==> src/rtl/p_reg3_xfer.sv <==
// p_reg3_xfer: parasite-side block-transfer engine for the register-3
// host-to-parasite FIFO. It drains the FIFO one or two bytes per transfer
// using single-cycle read selects, packs the bytes into 16-bit words on a
// valid/ready stream, and counts a programmed byte length down to zero.
//
// Optional build macro: P_REG3_XFER_NMI_EN adds the active-low p_nmi_b
// output. It pulses low while the engine is reading, so that
// software-driven FIFO accesses can interleave with the engine.
module p_reg3_xfer #(
  parameter int COUNT_W = 16
) (
  input  logic               p_phi2,
  input  logic               h_rst_b,
  input  logic               start,
  input  logic               abort,
  input  logic [COUNT_W-1:0] len,
  input  logic               one_byte_mode,
  input  logic [7:0]         r3_data,
  input  logic               r3_data_available,
  input  logic               r3_two_bytes_available,
  output logic               r3_select,
  output logic               r3_rdnw,
  output logic [15:0]        m_data,
  output logic               m_bytes,
  output logic               m_valid,
  input  logic               m_ready,
  output logic               busy,
  output logic               done,
`ifdef P_REG3_XFER_NMI_EN
  output logic               p_nmi_b,
`endif
  output logic [COUNT_W-1:0] remaining
);

  // FSM encoding. The explicit 3-bit constants keep the encoding
  // compatible with older tool flows.
  localparam logic [2:0] ST_IDLE = 3'd0;
  localparam logic [2:0] ST_WAIT = 3'd1;
  localparam logic [2:0] ST_RD0  = 3'd2;
  localparam logic [2:0] ST_RD1  = 3'd3;
  localparam logic [2:0] ST_PUSH = 3'd4;

  logic [2:0]         state_reg, state_next;
  logic               mode_reg;
  logic [COUNT_W-1:0] remaining_reg;
  logic [15:0]        m_data_reg;
  logic               m_bytes_reg;
  logic               done_reg;

  logic               single_rd;
  logic               rd_cond;
  logic               start_ok;
  logic [COUNT_W-1:0] dec_amt;
  logic [COUNT_W-1:0] rem_after;

  // Take a single byte when the engine is in one-byte mode, or when only
  // one byte is left. A two-byte read therefore never runs past the
  // programmed length, and the remaining count cannot underflow.
  assign single_rd = mode_reg || (remaining_reg == COUNT_W'(1));
  assign rd_cond   = single_rd ? r3_data_available : r3_two_bytes_available;
  assign start_ok  = start && (len != '0);
  assign dec_amt   = m_bytes_reg ? COUNT_W'(1) : COUNT_W'(2);
  assign rem_after = remaining_reg - dec_amt;

  // Next-state logic. abort overrides every other input.
  always_comb begin
    state_next = state_reg;
    if (abort) begin
      state_next = ST_IDLE;
    end else begin
      case (state_reg)
        ST_IDLE: if (start_ok) state_next = ST_WAIT;
        ST_WAIT: if (rd_cond) state_next = ST_RD0;
        ST_RD0:  state_next = single_rd ? ST_PUSH : ST_RD1;
        ST_RD1:  state_next = ST_PUSH;
        ST_PUSH: begin
          if (m_ready) begin
            state_next = (rem_after == '0) ? ST_IDLE : ST_WAIT;
          end
        end
        default: state_next = ST_IDLE;
      endcase
    end
  end

  // State register.
  always_ff @(posedge p_phi2 or negedge h_rst_b) begin
    if (!h_rst_b) begin
      state_reg <= ST_IDLE;
    end else begin
      state_reg <= state_next;
    end
  end

  // Datapath: length counter, latched mode, word packing and done pulse.
  // If abort arrives in RD0, the FIFO still sees that cycle's select, but
  // the byte is discarded because abort blocks the capture.
  always_ff @(posedge p_phi2 or negedge h_rst_b) begin
    if (!h_rst_b) begin
      mode_reg      <= 1'b0;
      remaining_reg <= '0;
      m_data_reg    <= 16'h0000;
      m_bytes_reg   <= 1'b0;
      done_reg      <= 1'b0;
    end else begin
      done_reg <= 1'b0;
      if (abort) begin
        remaining_reg <= '0;
      end else begin
        case (state_reg)
          ST_IDLE: begin
            if (start) begin
              if (len != '0) begin
                remaining_reg <= len;
                mode_reg      <= one_byte_mode;
              end else begin
                done_reg <= 1'b1;
              end
            end
          end
          ST_RD0: begin
            m_data_reg[7:0] <= r3_data;
            if (single_rd) begin
              m_data_reg[15:8] <= 8'h00;
              m_bytes_reg      <= 1'b1;
            end else begin
              m_bytes_reg <= 1'b0;
            end
          end
          ST_RD1: begin
            m_data_reg[15:8] <= r3_data;
          end
          ST_PUSH: begin
            if (m_ready) begin
              remaining_reg <= rem_after;
              if (rem_after == '0) begin
                done_reg <= 1'b1;
              end
            end
          end
          default: ;
        endcase
      end
    end
  end

`ifdef P_REG3_XFER_NMI_EN
  logic nmi_b_reg;

  // The NMI goes low for the cycle after the read condition is seen in
  // WAIT, which is the RD0 cycle. It returns high on the following edge.
  // abort and reset force it high.
  always_ff @(posedge p_phi2 or negedge h_rst_b) begin
    if (!h_rst_b) begin
      nmi_b_reg <= 1'b1;
    end else if (abort) begin
      nmi_b_reg <= 1'b1;
    end else begin
      nmi_b_reg <= !((state_reg == ST_WAIT) && rd_cond);
    end
  end

  assign p_nmi_b = nmi_b_reg;
`endif

  // Outputs are decoded from the state, so an asynchronous reset clears
  // them at once.
  assign r3_select = (state_reg == ST_RD0) || (state_reg == ST_RD1);
  assign r3_rdnw   = 1'b1;
  assign m_valid   = (state_reg == ST_PUSH);
  assign busy      = (state_reg != ST_IDLE);
  assign m_data    = m_data_reg;
  assign m_bytes   = m_bytes_reg;
  assign done      = done_reg;
  assign remaining = remaining_reg;

endmodule
==> config.mk <==
export PLATFORM = asap7
export DESIGN_NAME = p_reg3_xfer
export DESIGN_NICKNAME = d
export VERILOG_FILES = /design/src/rtl/p_reg3_xfer.sv
export SDC_FILE = /design/constraint.sdc
export NUM_CORES = 1
export LEC_CHECK = 0
export BUFFER_PORTS_ARGS = -buffer_cell BUFx2_ASAP7_75t_R
export CAP_MARGIN = 20
export CORE_AREA = 1.5 1.5 10.3 10.5
export CORNER = BC
export CTS_BUF_LIST = BUFx16f_ASAP7_75t_R
export DETAILED_ROUTE_END_ITERATION = 16
export DIE_AREA = 0 0 11.8 12
export MAX_ROUTING_LAYER = M5
export PLACE_DENSITY = 0.84
export RECOVER_POWER = 25
export SLEW_MARGIN = 40
export SYNTH_ARGS = -nofsm -noshare
export SYNTH_HDL_FRONTEND = slang
export SYNTH_SLANG_ARGS = --single-unit
export TNS_END_PERCENT = 50
==> constraint.sdc <==
# times in ps, capacitances in fF
create_clock -name p_phi2 -period 200 [get_ports p_phi2]
set_input_delay 10 -clock p_phi2 [delete_from_list [all_inputs] [get_ports p_phi2]]
set_output_delay 10 -clock p_phi2 [all_outputs]
set_load 0.5 [all_outputs]
==> results of run 1 <==
[per-layer routing]
layer	global-route usage	wire, um	vias to the layer above
M1	-	-	1247
M2	0.1944	338	1732
M3	0.1696	486	236
M4	0.02306	104	35
M5	0.02147	34	0
M6	-	0	0
M7	-	0	-
[cells in the final DEF (no fill, tap or decap), types with 5 or more instances in the layout]
cell,count
NOR2x1,7
TIEHIx1,39
AND3x1,23
BUFx16f,5
AND4x1,12
XNOR2x2,11
OA211x2,5
BUFx3,43
BUFx2,79
DFFASRHQNx1,38
OA21x2,16
INVx1,42
OAI21x1,6
AO32x1,8
AO21x1,30
BUFx6f,5
AND2x2,13
AOI21x1,7
NAND2x1,16
[where the power goes]
part	switching (mW)	total (mW)	internal, mW
registers	0.0606	0.427	0.366
logic	0.513	1.13	0.620
clock network	0.134	0.371	0.236
total	0.708	1.93	1.22
[timing repair]
action	CTS	global route
setup buffers	2	2
pin swaps	17	8
gates resized for setup	6	4
endpoints found under the setup margin	17	24
hold buffers	11	0
hold endpoints to repair	11	0
[cell type report]
cell class,instances,area (um2)
clock inverter,3,0.2479
fill,390,24.12
tap,64,1.866
multi-input combinational,184,19.38
tie,39,1.706
clock buffer,5,1.604
timing repair buffer,128,10.37
inverter,43,1.895
sequential,38,14.41
[per-stage QoR]
stage / hold WS, ps / setup TNS [ps] / power, mW
floorplan: -6.904 / -185.0 / 1.184
global placement: 22.91 / -68.44 / 1.495
detailed placement: 23.30 / -84.44 / 1.505
CTS: 1.218 / -40.30 / 1.913
global route: 2.541 / -159.4 / 1.992
finish: -1.917 / -66.64 / 1.931
[logic make-up after synthesis]
family                    Yosys count  share of synthesized area
AOI/OAI and AO/OA                  82                     0.2373
xor gates and xnor gates           11                    0.04786
buffers and inverters              59                    0.09296
DFF                                38                     0.3908
other                               1                   0.001187
and+or+nand+nor                    91                     0.2298
[final timing paths]
path | slack, ps | startpoint | to
worst max-delay path | -10 | remaining[2] | done
worst min-delay path | -2 | h_rst_b | m_data[10]
worst max register to register | -10 | remaining[2] | done
worst min register to register | 41 | remaining[15] | remaining[15]
max in group asynchronous | 174 | h_rst_b | remaining[10]
min in group p_phi2 | 2 | m_ready | state_reg[2]
==> metrics.md, run 1 <==
| Metric | Value |
|---|---|
| Status | `finished with violations` |
| Violated checks | `hold timing, setup timing` |
| I/O Pins | `70` |
| Reg2Reg Depth | `6` |
| Clock sink count | `38` |
| Routability cong. | `0.5923` |
| Cell Area, Synth | `36.86 um2` |
| Startpoint Class | `register` |
| Post-synth cell types | `32` |
| # DRC | `0` |
| Asr flop ratio synth | `1.000` |
| Final WS setup | `-9.824 ps` |
| Number of global-route vias before repair | `3143` |
| Via count | `3250` |
| WP data arrival | `226 ps` |
| CP required | `217 ps` |
| MaxCap Viol Count | `0` |
| Die height | `12 um` |
| PD cells | `37520 nW/um2` |
| Finished Layout Cells | `504` |
| Routed WL per cell | `1.913 um` |
| Port bufs | `68` |
| Unrepaired setup endpoints after global routing | `true` |
| Slowest CP cell | `DFFASRHQNx1` |
| Fmax | `4766 MHz` |
| Synth warn | `1` |
| Sequential cell area fraction in the yosys report | `0.3908` |
| Initial Utilization | `0.4876` |
| Routed Antenna Nets | `0` |
| TritonCTS clock tree | `done` |
| Clock Latency Late Sink | `32 ps` |
| Drt pass-1 iters | `3` |
| Buffers and inverters on the worst path | `0` |
| Synth top area share | `0.3908` |
| Synth-to-Final Area Change | `39.64%` |
| Num rows | `32` |
| Total CTS buffers | `5` |
| # H-tree levels | `2` |
| Clk slew on worst S/H paths | `9 ps` |
| DIE AREA | `141.6 um2` |
| Post-synthesis register bit count | `38` |
| Die Wd | `11.80 um` |
| Syn Inst Count | `282` |
| Most common cell in the netlist | `INVx1` |
| DP Worst Slack | `-9.268 ps` |
| Leakage | `29.71 nW` |
| Remaining global-route overflow | `0` |
| First-pass GRT wire length | `1.546 mm` |
| Post-Syn Area per Cell | `0.1307 um2` |
| Final core occ | `0.6809` |
| CP cell instances | `OA211x2 -> AND5x2 -> XNOR2x2 -> NOR2x1 -> AND5x1 -> AO32x1` |
| Pins over their slew limit | `0` |
| ANT cells | `0` |
| Slew HR | `0.5969` |
| Critical Path End Type | `register` |
| Slowest Stage Delay on Critical Path | `43 ps` |
| Final setup fails | `20` |
| Final hold viol count | `2` |
| Max Root-Sink Buffers | `2` |
| Prevailing post-synth register cell | `DFFASRHQNx1` |
| Synth area leaders | `DFFASRHQNx1, AO21x1, AND3x1, INVx1, XNOR2x2` |
| Post-layout min period | `209.8 ps` |
| Root Buffer Master | `BUFx16f` |
| Largest net degree at the start of global routing | `39` |
| Synth area leader | `DFFASRHQNx1` |
| Gr usage total | `0.1092` |
| Synth cell count leaders | `INVx1, DFFASRHQNx1, AO21x1, AND3x1, NAND2x1` |
| Layout cell share with drive strength beyond 1 | `0.4500` |
| Post-route cell area | `51.47 um2` |
| DP Area | `47.97 um2` |
| Iter 0 DRT Violations | `95` |
| WL final | `964 um` |
| Post-DP HPWL | `746.1 um` |
| Vias per inst | `6.448` |
| Period utilisation layout | `1.049` |
| Nets | `471` |
| Core area | `75.58 um2` |
| Hold Slack | `-1.917 ps` |
| WP depth | `6` |
| Min-Delay Path Class | `in -> async` |
| Worst-Margin Slew | `129.0 ps` |
| Placed insts | `481` |
| Peak supply drop | `8.991 mV` |
| Crit-path max FO | `7` |
| Critical path class | `reg -> reg` |
| Worst Skew | `2.219 ps` |
| Largest delay share family, worst path | `simple AND/OR/NAND/NOR gates` |
Power figures use the tool's default switching activity.
==> run 2: changes to the inputs <==
--- a/config.mk
+++ b/config.mk
@@ -7,13 +7,13 @@
 export LEC_CHECK = 0
 export BUFFER_PORTS_ARGS = -buffer_cell BUFx2_ASAP7_75t_R
 export CAP_MARGIN = 20
-export CORE_AREA = 1.5 1.5 10.3 10.5
+export CORE_AREA = 1.5 1.5 11.2 11.4
 export CORNER = BC
 export CTS_BUF_LIST = BUFx16f_ASAP7_75t_R
 export DETAILED_ROUTE_END_ITERATION = 16
-export DIE_AREA = 0 0 11.8 12
+export DIE_AREA = 0 0 12.7 12.9
 export MAX_ROUTING_LAYER = M5
-export PLACE_DENSITY = 0.84
+export PLACE_DENSITY = 0.72
 export RECOVER_POWER = 25
 export SLEW_MARGIN = 40
 export SYNTH_ARGS = -nofsm -noshare
==> run 2 against run 1 <==
The flow still finishes with violations (hold timing, setup timing); clock skew increased by 0.62 ps; critical path depth unchanged; flip-flop and latch count unchanged; total power decreased by 1.1%; via count decreased by 0.28%; setup slack improved by 0.75 ps; cell area about the same; maximum frequency increased by 0.36%; first-iteration DRC count decreased by 20%; final cell count increased by 0.99%; largest cell class unchanged.
==> metrics.md, run 2 (synthesis results as in run 1) <==
| Metric | Value |
|---|---|
| Commonest non-fill, non-tap cells in the layout | `BUFx2, INVx1, TIEHIx1, BUFx3, DFFASRHQNx1` |
| Initial Utilization | `0.3923` |
| Final hold viol count | `4` |
| Die height | `12.90 um` |
| Most common cell after layout, fill and taps aside | `BUFx2` |
| R2r startpoint | `remaining[5]` |
| Unrepaired setup endpoints after global routing | `true` |
| Critical Path End Type | `register` |
| First-pass GRT wire length | `1.539 mm` |
| Critical path class | `reg -> reg` |
| Worst setup endpoint | `done` |
| Violated checks | `hold timing, setup timing` |
| Clock sink count | `38` |
| MaxCap Viol Count | `0` |
| Largest net degree at the start of global routing | `39` |
| Fmax | `4783 MHz` |
| Startpoint Class | `register` |
| Finished Layout Cells | `509` |
| Routability cong. | `0.6137` |
| Slowest Stage Delay on Critical Path | `43 ps` |
| I/O Pins | `70` |
| Layout cell share with drive strength beyond 1 | `0.4394` |
| Via count | `3241` |
| Num rows | `36` |
| Final WS setup | `-9.072 ps` |
| WP depth | `6` |
| Crit-path max FO | `4` |
| Worst Skew | `2.841 ps` |
| Root Buffer Master | `BUFx16f` |
| WP data arrival | `226 ps` |
| Remaining global-route overflow | `0` |
| Final TNS setup | `-47.09 ps` |
| R2R Setup Slk | `-9 ps` |
| Placed insts | `486` |
| # DRC | `0` |
| Buffers and inverters on the worst path | `0` |
| Gr usage total | `0.09390` |
| Period utilisation layout | `1.045` |
| DIE AREA | `163.8 um2` |
| Die Wd | `12.70 um` |
| Number of global-route vias before repair | `3187` |
| DP Area | `47.94 um2` |
| Max Root-Sink Buffers | `2` |
| Nets | `468` |
| Core area | `93.95 um2` |
| CP cell instances | `AND4x1 -> AND4x2 -> AND4x1 -> XNOR2x2 -> AND5x1 -> AO32x1` |
| Largest delay share family, worst path | `simple AND/OR/NAND/NOR gates` |
| Critical Path Start | `remaining[5]` |
| Clk slew on worst S/H paths | `9 ps` |
| Drt pass-1 iters | `3` |
| Final Total Pwr | `1.910 mW` |
| WL final | `983 um` |
| Final setup fails | `12` |
| CP required | `217 ps` |
| Port bufs | `68` |
| Slowest CP cell | `DFFASRHQNx1` |
| Leakage | `29.31 nW` |
| Slew HR | `0.5565` |
| Post-layout min period | `209.1 ps` |
| Reg2Reg Depth | `6` |
| Iter 0 DRT Violations | `76` |
| Worst r2r dst | `done` |
| Pins over their slew limit | `0` |
| Hold Slack | `-3.789 ps` |
| Clock Latency Late Sink | `32 ps` |
| Vias per inst | `6.367` |
| Peak supply drop | `11.23 mV` |
| Status | `finished with violations` |
| Top cell by count, worst path | `AND4x1` |
| ANT cells | `0` |
| Routed WL per cell | `1.931 um` |
| TritonCTS clock tree | `done` |
| # H-tree levels | `2` |
| Worst-Margin Slew | `141.9 ps` |
| Routed Antenna Nets | `0` |
| Min-Delay Path Class | `in -> async` |
| Synth-to-Final Area Change | `39.52%` |
| Total CTS buffers | `5` |
| PD cells | `37150 nW/um2` |
| Post-route cell area | `51.42 um2` |
| Final core occ | `0.5473` |
| Post-DP HPWL | `773.9 um` |
[run 2: cell types whose count changed in the layout (fill, tap and decap cells not counted), moves of 2 or more]
cell    previous run  this run
BUFx3             43        39
AND3x1            23        21
AO22x1             0         3
INVx3              2         0
AND3x4             0         2
AO22x2             3         0
[run 2: worst min-delay path by stage]
stage	end	depth (start not counted)
2_1_floorplan	done	0
3_3_place_gp	state_reg[2]	2
3_5_place_dp	state_reg[2]	2
4_1_cts	state_reg[2]	3
5_1_grt	state_reg[1]	1
6_report	m_data[8]	1
[run 2: final cells by class]
type / count / area, um2
Fill cell: 504 / 42.53
Multi-Input combinational cell: 185 / 19.48
Sequential cell: 38 / 14.41
Timing Repair Buffer: 124 / 10.05
Tap cell: 72 / 2.100
Inverter: 43 / 1.881
Tie cell: 39 / 1.706
Clock buffer: 5 / 1.604
Clock inverter: 3 / 0.2041
[run 2: repair_timing]
| action | CTS | global route |
|---|---|---|
| endpoints found under the setup margin | 19 | 27 |
| hold buffers | 11 | 0 |
| resized for setup | 6 | 2 |
| cloned | 1 | 0 |
| pin swaps | 16 | 4 |
| endpoints found under the hold margin | 12 | 0 |
| setup buffers | 2 | 1 |
[run 2: routing by layer]
| layer | wire (um) | global-route usage |
|---|---|---|
| M2 | 348 | 0.1546 |
| M3 | 481 | 0.1497 |
| M4 | 114 | 0.02538 |
| M5 | 39 | 0.02076 |
| M6 | 0 | - |
| M7 | 0 | - |
[run 2: power by group]
group / total (mW) / internal [mW] / switching [mW]
logic: 1.12 / 0.614 / 0.505
registers: 0.430 / 0.366 / 0.0639
clock network: 0.362 / 0.233 / 0.128
total: 1.91 / 1.21 / 0.697
[run 2: through the flow]
step	hold WS (ps)	worst slack (ps)
after detailed placement	24.37	-12.92
final	-3.789	-9.072
after global routing	1.046	-12.13
after floorplan	-6.904	-29.30
after global placement	23.56	-10.52
after CTS	1.592	-6.965
[run 2: worst reg2reg max path, delay by kind of cell, from the launching register on]
kind | cells | stage delay, ps
flops | 1 | 43
simple gates | 4 | 108
compound gates | 1 | 19
xor+xnor | 1 | 24
==> run 3: changes to the inputs <==
--- a/config.mk
+++ b/config.mk
@@ -13,7 +13,7 @@
 export DETAILED_ROUTE_END_ITERATION = 16
 export DIE_AREA = 0 0 12.7 12.9
 export MAX_ROUTING_LAYER = M5
-export PLACE_DENSITY = 0.72
+export PLACE_DENSITY = 0.7
 export RECOVER_POWER = 25
 export SLEW_MARGIN = 40
 export SYNTH_ARGS = -nofsm -noshare
==> constraint.sdc (replaced) <==
# times in ps, capacitances in fF
create_clock -name p_phi2 -period 270 [get_ports p_phi2]
set_input_delay 13.5 -clock p_phi2 [delete_from_list [all_inputs] [get_ports p_phi2]]
set_output_delay 13.5 -clock p_phi2 [all_outputs]
set_load 0.5 [all_outputs]
==> run 3 against run 2 <==
The flow now finishes without violations; routed wire length decreased by 8.5%; non-clock buffer count decreased by 39; final cell count decreased by 7.9%; sequential power decreased by 21%; sequential share of layout area increased by 2.5 points; critical path depth unchanged; critical endpoint is now remaining[8]; largest power group unchanged; clock power decreased by 25%; count of clock-buffer cells in the layout unchanged.
==> metrics.md, run 3 (synthesis results as in run 1) <==
| Metric | Value |
|---|---|
| Status | `finished clean` |
| Worst Skew | `2.670 ps` |
| Reg2Reg Depth | `6` |
| Clock Latency Late Sink | `33 ps` |
| Commonest non-fill, non-tap cells in the layout | `BUFx2, INVx1, TIEHIx1` |
| Critical Path End Type | `register` |
| Iter 0 DRT Violations | `124` |
| Leakage | `24.77 nW` |
| Fmax | `4224 MHz` |
| Final TNS setup | `0 ps` |
| Nets | `428` |
| Via count | `2983` |
| Largest delay share family, worst path | `compound AO/OA/AOI/OAI gates` |
| DIE AREA | `163.8 um2` |
| TritonCTS clock tree | `done` |
| Largest net degree at the start of global routing | `39` |
| Top cell by count, worst path | `OA211x2` |
| Post-DP HPWL | `708.3 um` |
| CP required | `298 ps` |
| WP data arrival | `265 ps` |
| # H-tree levels | `2` |
| WL final | `899 um` |
| Routed Antenna Nets | `0` |
| Slew HR | `0.5799` |
| Period utilisation layout | `0.8768` |
| Num rows | `36` |
| Post-layout min period | `236.7 ps` |
| Root Buffer Master | `BUFx16f` |
| Fillers | `516` |
| Pins over their slew limit | `0` |
| Die Wd | `12.70 um` |
| Routed WL per cell | `1.917 um` |
| Max Root-Sink Buffers | `2` |
| Peak supply drop | `6.243 mV` |
| Gates resized, CTS repair | `0` |
| Routability cong. | `0.5868` |
| Final Total Pwr | `1.257 mW` |
| Slowest Stage Delay on Critical Path | `54 ps` |
| Buffers and inverters on the worst path | `0` |
| Final core occ | `0.5025` |
| MaxCap Viol Count | `0` |
| Core area | `93.95 um2` |
| Startpoint Class | `register` |
| Most common cell after layout, fill and taps aside | `BUFx2` |
| Final hold viol count | `0` |
| Worst-Margin Slew | `134.4 ps` |
| Critical path class | `reg -> reg` |
| Crit-path max FO | `17` |
| Gr usage total | `0.08775` |
| Die height | `12.90 um` |
| Slowest CP cell | `DFFASRHQNx1` |
| Min-Delay Path Class | `in -> async` |
| Clk slew on worst S/H paths | `8 ps` |
| Initial Utilization | `0.3923` |
| Remaining global-route overflow | `0` |
| Vias per inst | `6.360` |
| Total CTS buffers | `5` |
| Clock sink count | `38` |
| Number of global-route vias before repair | `2829` |
| # DRC | `0` |
| Final setup fails | `0` |
| Layout cell share with drive strength beyond 1 | `0.3753` |
| Drt pass-1 iters | `2` |
| Synth-to-Final Area Change | `28.09%` |
| Port bufs | `68` |
| I/O Pins | `70` |
| WP depth | `6` |
| Setup Fix Bufs, Post-CTS | `0` |
| ANT cells | `0` |
| CP cell instances | `NAND2x1 -> OR3x4 -> OA211x2 -> OA22x2 -> OA211x2 -> AO21x2` |
| Unrepaired setup endpoints after global routing | `false` |
| PD cells | `26630 nW/um2` |
| First-pass GRT wire length | `1.423 mm` |
[run 3: cell types whose count changed in the layout (fill, tap and decap cells not counted), sizes merged]
cell,delta
OA22,-1
BUF,-39
[run 3: final cells by class]
type	count	area, um2	area share
clock buffer	5	1.604	0.03397
clock inverter	3	0.2479	0.005250
inverter	43	1.881	0.03984
multi-input combinational	184	18.98	0.4021
sequential	38	14.41	0.3051
tap	72	2.100	0.04447
tie	39	1.706	0.03613
timing repair buffer	85	6.284	0.1331
[run 3: per-layer routing]
layer,share of wire,routed length [um],track usage
M7,0,0,-
M2,0.38,346,0.1520
M6,0,0,-
M3,0.48,435,0.1341
M5,0.031,28,0.01700
M4,0.099,89,0.02514
[run 3: per-stage QoR]
step           std cells  instance area (um2)  setup WS (ps)  hold WS (ps)
6_report             469                47.21          33.27         1.248
5_1_grt              469                47.21          28.52         5.552
4_1_cts              469                47.21          34.42         4.514
3_5_place_dp         450                44.56          34.93         26.81
3_3_place_gp         450                44.56          37.43         26.78
2_1_floorplan        320                38.52          37.77        -3.404
[run 3: where the power goes]
| part | switching [mW] | leakage (nW) | total, mW | internal, mW |
|---|---|---|---|---|
| clock network | 0.0969 | 1.81 | 0.272 | 0.175 |
| logic | 0.310 | 18.8 | 0.644 | 0.334 |
| registers | 0.0698 | 4.20 | 0.341 | 0.271 |
[run 3: timing repair]
item	CTS	global route
endpoints found under the setup margin	0	0
endpoints found under the hold margin	11	0
hold buffers	11	0
[run 3: path summary, 6_finish.rpt]
| path | from | to | slack [ps] |
|---|---|---|---|
| max | state_reg[1] | remaining[8] | 33 |
| min in group p_phi2 | m_ready | state_reg[2] | 6 |
| min reg2reg | remaining[15] | remaining[15] | 43 |
| max reg2reg | state_reg[1] | remaining[8] | 33 |
| min | h_rst_b | m_data[12] | 1 |
| max in group asynchronous | h_rst_b | remaining[14] | 236 |
